[src/rtl/traffic_gen_scheduler.sv]
// ---------------------------------------------------------------------------
// traffic_gen_scheduler
//
// Purpose: issues a stream of indexed requests over a valid/ready
// interface.  Requests are sent in ACTIVE windows separated by GAP periods.
// The request count, window length and gap length are latched on start.
//
// Optional feature macro: TRAFFIC_GEN_SCHEDULER_STALL_CNT_EN
//   defined   -> stall_cnt_o counts ACTIVE cycles with valid_o=1, ready_i=0
//                (saturating at all-ones)
//   undefined -> no stall counter logic; stall_cnt_o is tied to 0
//
// Ports:
//   clk_i          clock, all state updates on the rising edge
//   rst_i          synchronous active-high reset
//   clear_i        synchronous soft clear / abort
//   start_i        start pulse, honoured only in IDLE
//   n_total_reqs_i total requests to issue
//   t_ck_reqs_i    ACTIVE window length in cycles (0 treated as 1)
//   t_ck_idle_i    GAP length in cycles
//   valid_o        request valid
//   ready_i        request ready
//   data_o         0-based index of the current request
//   cnt_issued_o   handshakes completed
//   stall_cnt_o    stalled ACTIVE cycles (see macro above)
//   idle_o/busy_o/done_o  status flags
// ---------------------------------------------------------------------------
module traffic_gen_scheduler #(
    parameter int CNT_W = 32
) (
    input  logic             clk_i,
    input  logic             rst_i,
    input  logic             clear_i,
    input  logic             start_i,
    input  logic [CNT_W-1:0] n_total_reqs_i,
    input  logic [CNT_W-1:0] t_ck_reqs_i,
    input  logic [CNT_W-1:0] t_ck_idle_i,
    output logic             valid_o,
    input  logic             ready_i,
    output logic [CNT_W-1:0] data_o,
    output logic [CNT_W-1:0] cnt_issued_o,
    output logic [CNT_W-1:0] stall_cnt_o,
    output logic             idle_o,
    output logic             busy_o,
    output logic             done_o
);

    localparam logic [1:0] S_IDLE   = 2'd0;
    localparam logic [1:0] S_ACTIVE = 2'd1;
    localparam logic [1:0] S_GAP    = 2'd2;
    localparam logic [1:0] S_DONE   = 2'd3;

    logic [1:0]       r_state;
    logic [CNT_W-1:0] r_n_total;
    logic [CNT_W-1:0] r_t_reqs;
    logic [CNT_W-1:0] r_t_idle;
    logic [CNT_W-1:0] r_cnt_issued;
    logic [CNT_W-1:0] r_win_cnt;
    logic [CNT_W-1:0] r_gap_cnt;

    logic             w_hs;
    logic [CNT_W-1:0] w_t_reqs_eff;
    logic             w_win_expired;
    logic [CNT_W-1:0] w_cnt_next;

    assign w_hs          = (r_state == S_ACTIVE) && ready_i;
    // A zero-length window behaves as a one-cycle window.
    assign w_t_reqs_eff  = (r_t_reqs == '0) ? CNT_W'(1) : r_t_reqs;
    assign w_win_expired = (r_win_cnt >= (w_t_reqs_eff - CNT_W'(1)));
    assign w_cnt_next    = r_cnt_issued + CNT_W'(1);

    always_ff @(posedge clk_i) begin
        if (rst_i) begin
            r_state      <= S_IDLE;
            r_n_total    <= '0;
            r_t_reqs     <= '0;
            r_t_idle     <= '0;
            r_cnt_issued <= '0;
            r_win_cnt    <= '0;
            r_gap_cnt    <= '0;
        end else if (clear_i) begin
            r_state      <= S_IDLE;
            r_cnt_issued <= '0;
            r_win_cnt    <= '0;
            r_gap_cnt    <= '0;
        end else begin
            case (r_state)
                S_IDLE: begin
                    if (start_i) begin
                        r_n_total    <= n_total_reqs_i;
                        r_t_reqs     <= t_ck_reqs_i;
                        r_t_idle     <= t_ck_idle_i;
                        r_cnt_issued <= '0;
                        r_win_cnt    <= '0;
                        r_state      <= (n_total_reqs_i == '0) ? S_DONE : S_ACTIVE;
                    end
                end
                S_ACTIVE: begin
                    if (w_hs) begin
                        r_cnt_issued <= w_cnt_next;
                        if (w_cnt_next == r_n_total) begin
                            r_state <= S_DONE;
                        end else if (w_win_expired && (r_t_idle != '0)) begin
                            r_state   <= S_GAP;
                            r_gap_cnt <= '0;
                        end else if (w_win_expired) begin
                            // No gap configured: open a fresh window at once.
                            r_win_cnt <= '0;
                        end else begin
                            r_win_cnt <= r_win_cnt + CNT_W'(1);
                        end
                    end else if (r_win_cnt != '1) begin
                        // Saturate so a very long stall cannot un-expire the window.
                        r_win_cnt <= r_win_cnt + CNT_W'(1);
                    end
                end
                S_GAP: begin
                    if (r_gap_cnt == (r_t_idle - CNT_W'(1))) begin
                        r_state   <= S_ACTIVE;
                        r_win_cnt <= '0;
                    end else begin
                        r_gap_cnt <= r_gap_cnt + CNT_W'(1);
                    end
                end
                default: begin
                    r_state <= S_IDLE;
                end
            endcase
        end
    end

`ifdef TRAFFIC_GEN_SCHEDULER_STALL_CNT_EN
    logic [CNT_W-1:0] r_stall_cnt;

    always_ff @(posedge clk_i) begin
        if (rst_i || clear_i) begin
            r_stall_cnt <= '0;
        end else if ((r_state == S_IDLE) && start_i) begin
            r_stall_cnt <= '0;
        end else if ((r_state == S_ACTIVE) && !ready_i && (r_stall_cnt != '1)) begin
            r_stall_cnt <= r_stall_cnt + CNT_W'(1);
        end
    end

    assign stall_cnt_o = r_stall_cnt;
`else
    assign stall_cnt_o = '0;
`endif

    assign valid_o      = (r_state == S_ACTIVE);
    assign data_o       = r_cnt_issued;
    assign cnt_issued_o = r_cnt_issued;
    assign idle_o       = (r_state == S_IDLE);
    assign busy_o       = (r_state != S_IDLE);
    assign done_o       = (r_state == S_DONE);

endmodule

[config.mk]
export PLATFORM = ihp-sg13g2
export DESIGN_NAME = traffic_gen_scheduler
export DESIGN_NICKNAME = d
export VERILOG_FILES = /design/src/rtl/traffic_gen_scheduler.sv
export SDC_FILE = /design/constraint.sdc
export NUM_CORES = 1
export LEC_CHECK = 0
export ABC_AREA = 1
export BUFFER_PORTS_ARGS = -buffer_cell sg13g2_buf_2
export CAP_MARGIN = 10
export CORE_MARGIN = 17
export CORE_UTILIZATION = 55
export CTS_CLUSTER_DIAMETER = 40
export DETAILED_ROUTE_END_ITERATION = 12
export MAX_ROUTING_LAYER = Metal4
export PLACE_DENSITY_LB_ADDON = 0.12
export SYNTH_ARGS = -nofsm -noshare
export SYNTH_HDL_FRONTEND = slang
export SYNTH_SLANG_ARGS = --single-unit
[constraint.sdc]
create_clock -name clk_i -period 6.2 [get_ports clk_i]
set_input_delay 0.62 -clock clk_i [delete_from_list [all_inputs] [get_ports clk_i]]
set_output_delay 0.62 -clock clk_i [all_outputs]
set_load 0.02 [all_outputs]
==> results of run 1 <==
[worst max-delay path, stage by stage (launching register included)]
cell,delay [ps]
dfrbpq_1,210
nor2_2,90
nand4_1,210
nor3_2,150
nand4_1,250
nor3_2,140
nand4_1,210
nor3_2,140
nand4_1,250
nor3_2,190
nand4_1,210
nor3_2,150
nand4_1,320
nand3_1,110
nand2_1,70
nor3_1,150
nand3_1,180
nand2_2,70
nand3_1,100
nor2b_2,80
buf_1,170
buf_1,180
buf_1,170
buf_1,190
nand2_1,80
nand2_1,50
nor2_1,30
[per-layer routing]
metal   track usage  vias to the layer above
Metal1            -                     6686
Metal2        0.263                     5353
Metal3        0.161                      241
Metal4            0                        0
Metal5            -                        -
[synthesized netlist by cell type, drive strengths merged]
cell type and instances:
or2 1, nand2b 27, nor2 257, xnor2 64, nor3 32, nand3b 4
dfrbpq 194, a21oi 120, o21ai 116, nand2 399, nand3 174, dlygate4sd2 3
nor4 12, tiehi 1, a22oi 33, a21o 4, xor2 5, and2 7
and3 2, tielo 1, nor2b 11, inv 258, nand4 25, buf 146
[kinds of logic (layout without fill, tap and decap cells)]
| group | count (synthesis) | after routing | synth area share |
|---|---|---|---|
| AOI/OAI and AO/OA | 273 | 273 | 0.106 |
| xor gates and xnor gates | 69 | 69 | 0.0417 |
| buffers and inverters | 407 | 577 | 0.129 |
| DFF | 194 | 194 | 0.396 |
| other | 2 | 226 | 0.000605 |
| and+or+nand+nor | 951 | 951 | 0.326 |
[cell type report]
cell class                 count  share of cell area
inverter                     258              0.0511
multi-input combinational   1293               0.411
clock inverter                 2            0.000393
timing repair buffer         268              0.0812
tie                          226              0.0592
clock buffer                  49              0.0543
sequential                   194               0.343
[how the worst min path moves through the flow]
stage | end | slack, ps | depth (start not counted) | startpoint
6_report | r_n_total[24] | 300 | 2 | r_n_total[24]
5_1_grt | r_n_total[29] | 310 | 2 | r_n_total[29]
4_1_cts | r_n_total[24] | 300 | 2 | r_n_total[24]
3_5_place_dp | r_n_total[24] | 290 | 2 | r_n_total[24]
3_3_place_gp | r_n_total[24] | 290 | 2 | r_n_total[24]
2_1_floorplan | r_n_total[0] | 270 | 2 | r_n_total[0]
[state kept, by name (all words and copies together), names as in the netlist]
name / flops
r_n_total: 32
r_t_idle: 32
r_gap_cnt: 32
r_t_reqs: 32
r_win_cnt: 32
cnt_issued_o: 32
r_state: 2
[cells in the final DEF, fill, tap and decap left out, types with 19 or more instances in the layout]
cell type / count
buf_1: 100
a21oi_1: 119
xnor2_1: 64
nand2_1: 380
dfrbpq_1: 194
tiehi: 194
buf_2: 168
nor2_1: 217
nor2_2: 40
nor3_1: 20
nand2b_1: 27
buf_8: 33
nand2_2: 19
o21ai_1: 116
nand3_1: 174
nand4_1: 25
tielo: 32
inv_1: 254
a22oi_1: 33
[per-stage QoR]
step / cell area [um2] / setup slack [ps] / std cells / hold WS, ps / utilization
final: 27700 / 1910 / 2290 / 296 / 0.652
after global routing: 27700 / 1300 / 2290 / 308 / 0.652
after CTS: 27700 / 1890 / 2290 / 298 / 0.652
after detailed placement: 26200 / 1930 / 2239 / 290 / 0.616
after global placement: 26200 / 2100 / 2239 / 288 / 0.616
after floorplan: 25600 / 3040 / 2120 / 274 / -
[report_power, final]
group          switching [W]  internal, W
Combinational       0.000243     0.000138
Clock               0.000391     0.000767
Sequential         0.0000303      0.00178
==> summary.md, run 1 <==
| Metric | Value |
|---|---|
| Required @ worst endpoint | ~6500 ps |
| Final setup fails | 0 |
| Site Rows | 54 |
| Mapped Area | 24000 um2 |
| Largest net degree at the start of global routing | 17 |
| Crit Path Max Fanout | 8 |
| Final HPWL DP | approximately 37 mm |
| Hold buffers post-CTS | 0 |
| CP endpoint kind | flip-flop |
| Setup TNS | 0 ps |
| P_leak | 1040 nW |
| CP endpoint | r_win_cnt[4] |
| Via/cell ratio | 5.36 |
| Flip-flop and latch count after synthesis | 194 |
| RD Place Congestion | ~0.64 |
| Ranking of synthesized cells by area | dfrbpq_1 (40%), nand2_1 (11%), nand3_1 (6.6%) |
| Register area share after synthesis | 0.396 |
| H-tree depth | 5 |
| Root Buffer | buf_8 |
| Post-route ant nets | 0 |
| Slew @ Worst Pin | between 300 and 400 ps |
| Final Cycle Share | 0.692 |
| Cells after Synth | 1896 |
| Total power | 0.00335 W |
| TritonCTS clock tree | built |
| # resized after CTS | 0 |
| Synth area leader | dfrbpq_1 |
| Io pins | 201 |
| RSZ-0062 raised after global routing | false |
| Seq. cell area | roughly 9500 um2 |
| Max-fanout violation count | 1 |
| Metal2 wire length | between 20 and 25 mm |
| Routed via count | 12300 |
| Yosys warning count | 1 |
| Max Clock Skew | 27.2 ps |
| Antenna violations before repair | 0 |
| Failing checks | fanout limit |
| Clock Tree Buf Depth | 3 |
| FMAX | ~230 MHz |
| Startpoint types | flip-flop |
| Die span in x | 243 um |
| FF-to-FF Start | r_t_idle[0] |
| Max IR drop VDD | 4.41 mV |
| Origin of the worst setup path | r_t_idle[0] |
| Multi-input gate area in the final layout | 11400 um2 |
| CTS Buf Count | 49 |
| DR WL/cell | between 20 and 25 um |
| GRT Total Usage | 0.143 |
| TritonRoute pass-1 iters | 5 |
| Relative slew slack | 0.846 |
| Worst Path Arrival | ~4500 ps |
| Final Hold Fails | 0 |
| First-pass GRT wire length | 74.3 mm |
| Worst-skew pair later-pin latency | 390 ps |
| Core area | 42500 um2 |
| Max cap viols | 0 |
| # fillers | 2330 |
| Slew Limit Fails | 0 |
| FF-to-FF path depth | 26 |
| Starting Density | 0.564 |
| Vias in the first global route | between 10000 and 15000 |
| WS Path Type | flip-flop to flip-flop |
| Post-Route WL | roughly 46 mm |
| Synthesis-to-layout area growth | 15.5% |
| Share of layout cells above drive strength 1 | 0.129 |
| WL Metal4 | roughly 1.3 mm |
| GRT overflow | 0 |
| Metal3 routed WL | 19.9 mm |
| Clk slew on worst S/H paths | 30 ps |
| 1st-iter DRT viols | roughly 640 |
| DR top layer | Metal4 |
| Status | finished with violations |
| Die H | between 200 and 250 um |
| Setup slack, reg-to-reg | 1910 ps |
| # clock sinks | about 190 |
| # DRC | 0 |
| Crit Reg-Reg Endpoint | r_win_cnt[4] |
| Synth unique cells | 34 |
| Power Dens Cells | 121 nW/um2 |
| Nets | 2391 |
| N_taps | 0 |
| Final min period | 4290 ps |
| Post-CTS Setup Repair Bufs | 0 |
| Hold Crit Class | flip-flop to flip-flop |
| Antenna Cells | 0 |
| Avg Inst Size Synth | roughly 13 um2 |
| Die ar. | 59000 um2 |
| Yosys top cell area share | 0.396 |
| Port bufs | 168 |
Note: power is estimated with default switching activity, not from simulation.
==> run 2, diff against run 1 <==
--- a/config.mk
+++ b/config.mk
@@ -5,7 +5,7 @@
 export SDC_FILE = /design/constraint.sdc
 export NUM_CORES = 1
 export LEC_CHECK = 0
-export ABC_AREA = 1
+export ABC_AREA = 0
 export BUFFER_PORTS_ARGS = -buffer_cell sg13g2_buf_2
 export CAP_MARGIN = 10
 export CORE_MARGIN = 17
==> constraint.sdc (replaced) <==
create_clock -name clk_i -period 3.56 [get_ports clk_i]
set_input_delay 0.356 -clock clk_i [delete_from_list [all_inputs] [get_ports clk_i]]
set_output_delay 0.356 -clock clk_i [all_outputs]
set_load 0.02 [all_outputs]
==> run 2 against run 1 <==
The flow still finishes with violations (fanout limit). First-iteration DRC count rose by 37%. Global-route usage rose by 1.5 points. Sequential cell count did not move. Setup slack got worse by 1600 ps. Worst hold slack got worse by 150 ps. Die area rose by 12%. Core utilization fell by 3.0 points. Combinational power rose by 68%. Critical path type unchanged.
==> summary.md, run 2 <==
| Metric | Value |
|---|---|
| Core area | 48900 um2 |
| Mapped Area | 27500 um2 |
| FF-to-FF path depth | 15 |
| Final Cycle Share | 0.920 |
| CTS Buf Count | 49 |
| Clock Tree Buf Depth | 3 |
| CP endpoint kind | flip-flop |
| Antenna violations before repair | 0 |
| Share of layout cells above drive strength 1 | 0.0983 |
| Final min period | 3270 ps |
| FF-to-FF Start | r_t_reqs[9] |
| Die span in x | 258 um |
| DR WL/cell | between 20 and 25 um |
| Via/cell ratio | 6.08 |
| H-tree depth | 5 |
| Max-fanout violation count | 1 |
| Final HPWL DP | between 40 and 50 mm |
| Worst-skew pair later-pin latency | around 380 ps |
| First-pass GRT wire length | 92.8 mm |
| Post-Route WL | 58.4 mm |
| WL Metal4 | ~2.3 mm |
| FMAX | 305 MHz |
| Yosys top cell area share | 0.346 |
| Worst Path Arrival | 3520 ps |
| Final Hold Fails | 0 |
| Root Buffer | buf_8 |
| Max cap viols | 0 |
| Post-DP Area | about 29000 um2 |
| Hold Crit Class | input port to flip-flop |
| Starting Density | 0.562 |
| Site Rows | 58 |
| GRT Max-Usage Layer | Metal2 |
| Routed via count | ~15000 |
| Setup ws final | 286 ps |
| Antenna Cells | 0 |
| RSZ-0062 raised after global routing | false |
| Setup TNS | 0 ps |
| WHS Path Cells | 3 |
| Vias in the first global route | 14400 |
| DP Worst Slack | 378 ps |
| Port bufs | 168 |
| Synth area leader | dfrbpq_1 |
| Commonest cells after routing, fill and taps aside | nand2_1 (316), a21oi_1 (245), dfrbpq_1 (194), tiehi (194), buf_2 (170) |
| Power Dens Cells | between 150 and 200 nW/um2 |
| Fin area | 30400 um2 |
| Crit Reg-Reg Endpoint | r_win_cnt[5] |
| Io pins | 201 |
| Clk slew on worst S/H paths | 30 ps |
| Most instantiated cells after synthesis | nand2_1 (316), buf_1 (300), a21oi_1 (246) |
| 1st-iter DRT viols | 880 |
| Status | finished with violations |
| Relative slew slack | 0.833 |
| Die H | about 260 um |
| # DRC | 0 |
| Yosys warning count | 1 |
| Ranking of synthesized cells by area | dfrbpq_1 (35%), nand2_1 (8.3%), a21oi_1 (8.1%) |
| Metal3 routed WL | 25.9 mm |
| WS Path Type | flip-flop to flip-flop |
| Avg Inst Size Synth | 12.8 um2 |
| Nets | 2502 |
| Worst Hold End | r_t_idle[4] |
| Slew @ Worst Pin | 419 ps |
| Most common cell in the synthesized netlist | nand2_1 |
| Die ar. | 66300 um2 |
| Required @ worst endpoint | 3800 ps |
| GRT Total Usage | 0.158 |
| Synth unique cells | 35 |
| Commonest non-fill, non-tap cell in the layout | nand2_1 |
| GR Util Metal4 | 0.000909 |
| Cells after Synth | 2151 |
| Max IR drop VDD | 4.14 mV |
| GR Layer Usage Metal3 | 0.182 |
| Max Clock Skew | 7.37 ps |
| Top FF cell, synth | dfrbpq_1 |
| Flip-flop and latch count after synthesis | 194 |
| GRT overflow | 0 |
| TritonCTS clock tree | built |
| Failing checks | fanout limit |
| RD Place Congestion | between 0.6 and 0.7 |
| Register area share after synthesis | 0.346 |
| TritonRoute pass-1 iters | 5 |
| # clock sinks | approximately 190 |
| Total power | between 0.005 and 0.006 W |
| P_leak | between 1000 and 1500 nW |
| Metal2 Usage GRT | 0.284 |
| Final setup fails | 0 |
| Post-route ant nets | 0 |
| N_taps | 0 |
| Synthesis-to-layout area growth | 10.8% |
| Largest net degree at the start of global routing | 17 |
| Startpoint types | flip-flop |
| Hold Startpoint | t_ck_idle_i[4] |
| Setup slack, reg-to-reg | 290 ps |
| Slew Limit Fails | 0 |
| Metal2 wire length | 30.2 mm |
| Crit Path Max Fanout | 8 |
run 2: cell type report:
class | count | area (um2)
inverters | 84 | 457
clock inverters | 2 | 10.9
flip-flops and latches | 194 | 9500
multi-input cells | 1517 | 14600
tie cells | 226 | 1640
fillers | 2691 | 18500
repair buffers | 329 | 2740
clock buffers | 49 | 1500
run 2: cells by family after synthesis:
kind of cell | count (synthesis) | share of synthesized area
AO/OA/AOI/OAI | 494 | 0.175
XOR/XNOR | 69 | 0.0364
buffers and inverters | 438 | 0.123
flip-flops | 194 | 0.346
multiplexers | 19 | 0.0125
other | 2 | 0.000528
AND/OR/NAND/NOR | 935 | 0.306
run 2: where the power goes:
| part | internal (W) | switching (W) |
|---|---|---|
| combinational | 0.000232 | 0.000409 |
| clock | 0.00134 | 0.000709 |
| sequential | 0.00301 | 0.0000383 |
| total | 0.00458 | 0.00116 |
run 2: routing by layer:
metal / vias up / share of wire
Metal5: - / 0
Metal4: 0 / 0.040
Metal3: 407 / 0.44
Metal2: 6570 / 0.52
Metal1: 7630 / -
run 2: worst max-delay path by stage:
stage	to	slack (ps)	depth (start not counted)	from
2_1_floorplan	r_win_cnt[5]	980	19	r_t_idle[0]
3_3_place_gp	r_win_cnt[5]	390	14	r_t_reqs[17]
3_5_place_dp	r_win_cnt[18]	380	13	r_t_reqs[26]
4_1_cts	r_win_cnt[18]	340	13	r_t_reqs[26]
5_1_grt	r_win_cnt[5]	10	13	r_t_reqs[26]
6_report	r_win_cnt[5]	290	15	r_t_reqs[9]
run 2: what timing repair did:
| item | 4_1_cts | 5_1_grt |
|---|---|---|
| gates resized for setup | 0 | 1 |
| hold buffers | 0 | 0 |
| endpoints found under the setup margin | 0 | 17 |
| setup buffers | 0 | 4 |
run 2: per-stage QoR:
step	instances	hold slack, ps	utilization
2_1_floorplan	2375	278	-
3_3_place_gp	2346	293	0.590
3_5_place_dp	2346	302	0.590
4_1_cts	2397	120	0.621
5_1_grt	2401	115	0.622
6_report	2401	147	0.622
run 2: critical path, stage by stage, from the launching register on:
cell and delay, ps:
dfrbpq_1 230, nor3_1 240, and4_1 250, buf_1 170
buf_1 250, nand4_1 290, nand3b_1 100, a21o_1 120
a22oi_1 170, or4_1 220, nor4_2 180, a21oi_1 180
nand2b_1 250, buf_1 210, or4_1 220, a21oi_1 70
==> run 3, diff against run 2 <==
--- a/config.mk
+++ b/config.mk
@@ -8,7 +8,7 @@
 export ABC_AREA = 0
 export BUFFER_PORTS_ARGS = -buffer_cell sg13g2_buf_2
 export CAP_MARGIN = 10
-export CORE_MARGIN = 17
+export CORE_MARGIN = 24
 export CORE_UTILIZATION = 55
 export CTS_CLUSTER_DIAMETER = 40
 export DETAILED_ROUTE_END_ITERATION = 12
==> run 3 against run 2 <==
The flow still finishes with violations (fanout limit). Highest routed layer unchanged. Sequential power is essentially flat. Largest cell class unchanged. Worst hold slack got worse by 2.7 ps. Critical endpoint is now r_win_cnt[19]. Critical path type unchanged. Core utilization is 0.052 points lower. Largest power group unchanged.
==> summary.md, run 3 (synthesized netlist as in run 2, its figures left out) <==
| Metric | Value |
|---|---|
| Port bufs | 168 |
| Clock Tree Buf Depth | 3 |
| Share of layout cells above drive strength 1 | 0.0991 |
| Via/cell ratio | roughly 6 |
| Crit path top cell by count | nor4_2 |
| Max Clock Skew | 9.61 ps |
| Final HPWL DP | 48.4 mm |
| Placed Cells | 2346 |
| Total power | 0.00572 W |
| Nets | roughly 2500 |
| Power Dens Cells | approximately 190 nW/um2 |
| Antenna violations before repair | 0 |
| Final min period | 3270 ps |
| CP endpoint kind | flip-flop |
| GRT Total Usage | 0.146 |
| Slew @ Worst Pin | ~500 ps |
| RD Place Congestion | between 0.6 and 0.7 |
| WHS Path Cells | 3 |
| WS Path Type | flip-flop to flip-flop |
| Setup TNS | 0 ps |
| Site Rows | 58 |
| Final Hold Fails | 0 |
| RSZ-0062 raised after global routing | false |
| # clock sinks | approximately 190 |
| Antenna Cells | 0 |
| Crit Reg-Reg Endpoint | r_win_cnt[19] |
| Relative slew slack | 0.806 |
| Worst Path Arrival | 3520 ps |
| P_leak | roughly 1300 nW |
| Max-fanout violation count | 1 |
| Post-route ant nets | 0 |
| TritonRoute pass-1 iters | 6 |
| Core area | 48900 um2 |
| Final Cycle Share | 0.920 |
| Clk slew on worst S/H paths | 30 ps |
| FF-to-FF path depth | 14 |
| Crit-path cells | nor4_2, nand4_1, buf_2, nor4_2, nand2b_1, and4_1, a22oi_1, or4_1, nor4_2, a21oi_1, nor2_1, buf_1, nand4_1, a21oi_1 |
| CTS Buf Count | 49 |
| Hold Crit Class | input port to flip-flop |
| DR WL/cell | 25.1 um |
| First-pass GRT wire length | 94.0 mm |
| 1st-iter DRT viols | 883 |
| Fin Hold WS | 144 ps |
| Commonest cells after routing, fill and taps aside | nand2_1 (316), a21oi_1 (245), dfrbpq_1 (194), tiehi (194), buf_2 (174) |
| Synthesis-to-layout area growth | 10.7% |
| Slew Limit Fails | 0 |
| Die ar. | about 74000 um2 |
| Crit-path max cell delay | 380 ps |
| Largest net degree at the start of global routing | 17 |
| Starting Density | 0.562 |
| # DRC | 0 |
| Root Buffer | buf_8 |
| Crit Path Max Fanout | 8 |
| Max IR drop VDD | 4.30 mV |
| Routed via count | approximately 15000 |
| Commonest non-fill, non-tap cell in the layout | nand2_1 |
| N_taps | 0 |
| GRT overflow | 0 |
| Worst-skew pair later-pin latency | approximately 380 ps |
| Max cap viols | 0 |
| H-tree depth | 5 |
| Required @ worst endpoint | 3810 ps |
| Vias in the first global route | ~14000 |
| Hold Startpoint | t_ck_reqs_i[15] |
| Final setup fails | 0 |
| FMAX | 305 MHz |
| Worst Hold End | r_t_reqs[15] |
| FF-to-FF Start | r_t_reqs[13] |
| Io pins | 201 |
| Die span in x | roughly 270 um |
| TritonCTS clock tree | built |
| Setup slack, reg-to-reg | between 200 and 300 ps |
| Layout Cells excl Fill | about 2400 |
| Post-Route WL | 60.2 mm |
| Failing checks | fanout limit |
| Startpoint types | flip-flop |
| Die H | ~270 um |
| Slowest cell on crit path | nand4_1 |
| Status | finished with violations |
## run 3: cell types whose count changed in the layout (fill, tap and decap cells not counted)
cell / before / now
buf_1: 156 / 154
buf_2: 170 / 174
buf_8: 35 / 33
## run 3: final cells by class
| class | instances | area, um2 |
|---|---|---|
| fillers | 2702 | 18500 |
| clock buffers | 49 | 1500 |
| inverters | 84 | 457 |
| tie cells | 226 | 1640 |
| repair buffers | 329 | 2710 |
| multi-input cells | 1517 | 14600 |
| clock inverters | 2 | 10.9 |
| flip-flops and latches | 194 | 9500 |
## run 3: power by group
part	internal (W)	switching (W)
clock	0.00134	0.000699
sequential	0.00301	0.0000381
combinational	0.000229	0.000407
total	0.00458	0.00114
## run 3: how the worst max path moves through the flow
stage	start	endpoint	slack, ps
2_1_floorplan	r_t_idle[0]	r_win_cnt[5]	980
3_3_place_gp	r_t_reqs[26]	r_win_cnt[3]	190
3_5_place_dp	r_t_reqs[26]	r_win_cnt[1]	50
4_1_cts	r_t_reqs[26]	r_win_cnt[5]	40
5_1_grt	r_t_reqs[13]	r_win_cnt[21]	40
6_report	r_t_reqs[13]	r_win_cnt[19]	290
## run 3: what timing repair did
action,CTS,global route
gates resized for setup,0,1
endpoints found under the setup margin,0,52
setup buffers,0,4
hold buffers,0,0
## run 3: per-layer routing
layer   part of all wire  up-vias  routed length (um)  track usage
Metal2              0.52     6626               31500        0.262
Metal3              0.44      449               26400        0.167
Metal4             0.039        0                2350      0.00323
Metal5                 0        -                   0            -
Metal1                 -     7610                   -            -
## run 3: stage by stage
step / setup slack [ps] / cell area [um2] / util
final: 285 / 30400 / 0.621
after detailed placement: 52.5 / 28900 / 0.590
after global routing: 38.8 / 30400 / 0.621
after global placement: 195 / 28900 / 0.590
after CTS: 41.3 / 30400 / 0.621
after floorplan: 976 / 29100 / -
## run 3: critical path, delay by kind of cell (launching register included)
family	cells	cell delay [ps]
compound gates	3	420
buf+inv	2	490
flops	1	230
simple gates	9	1980
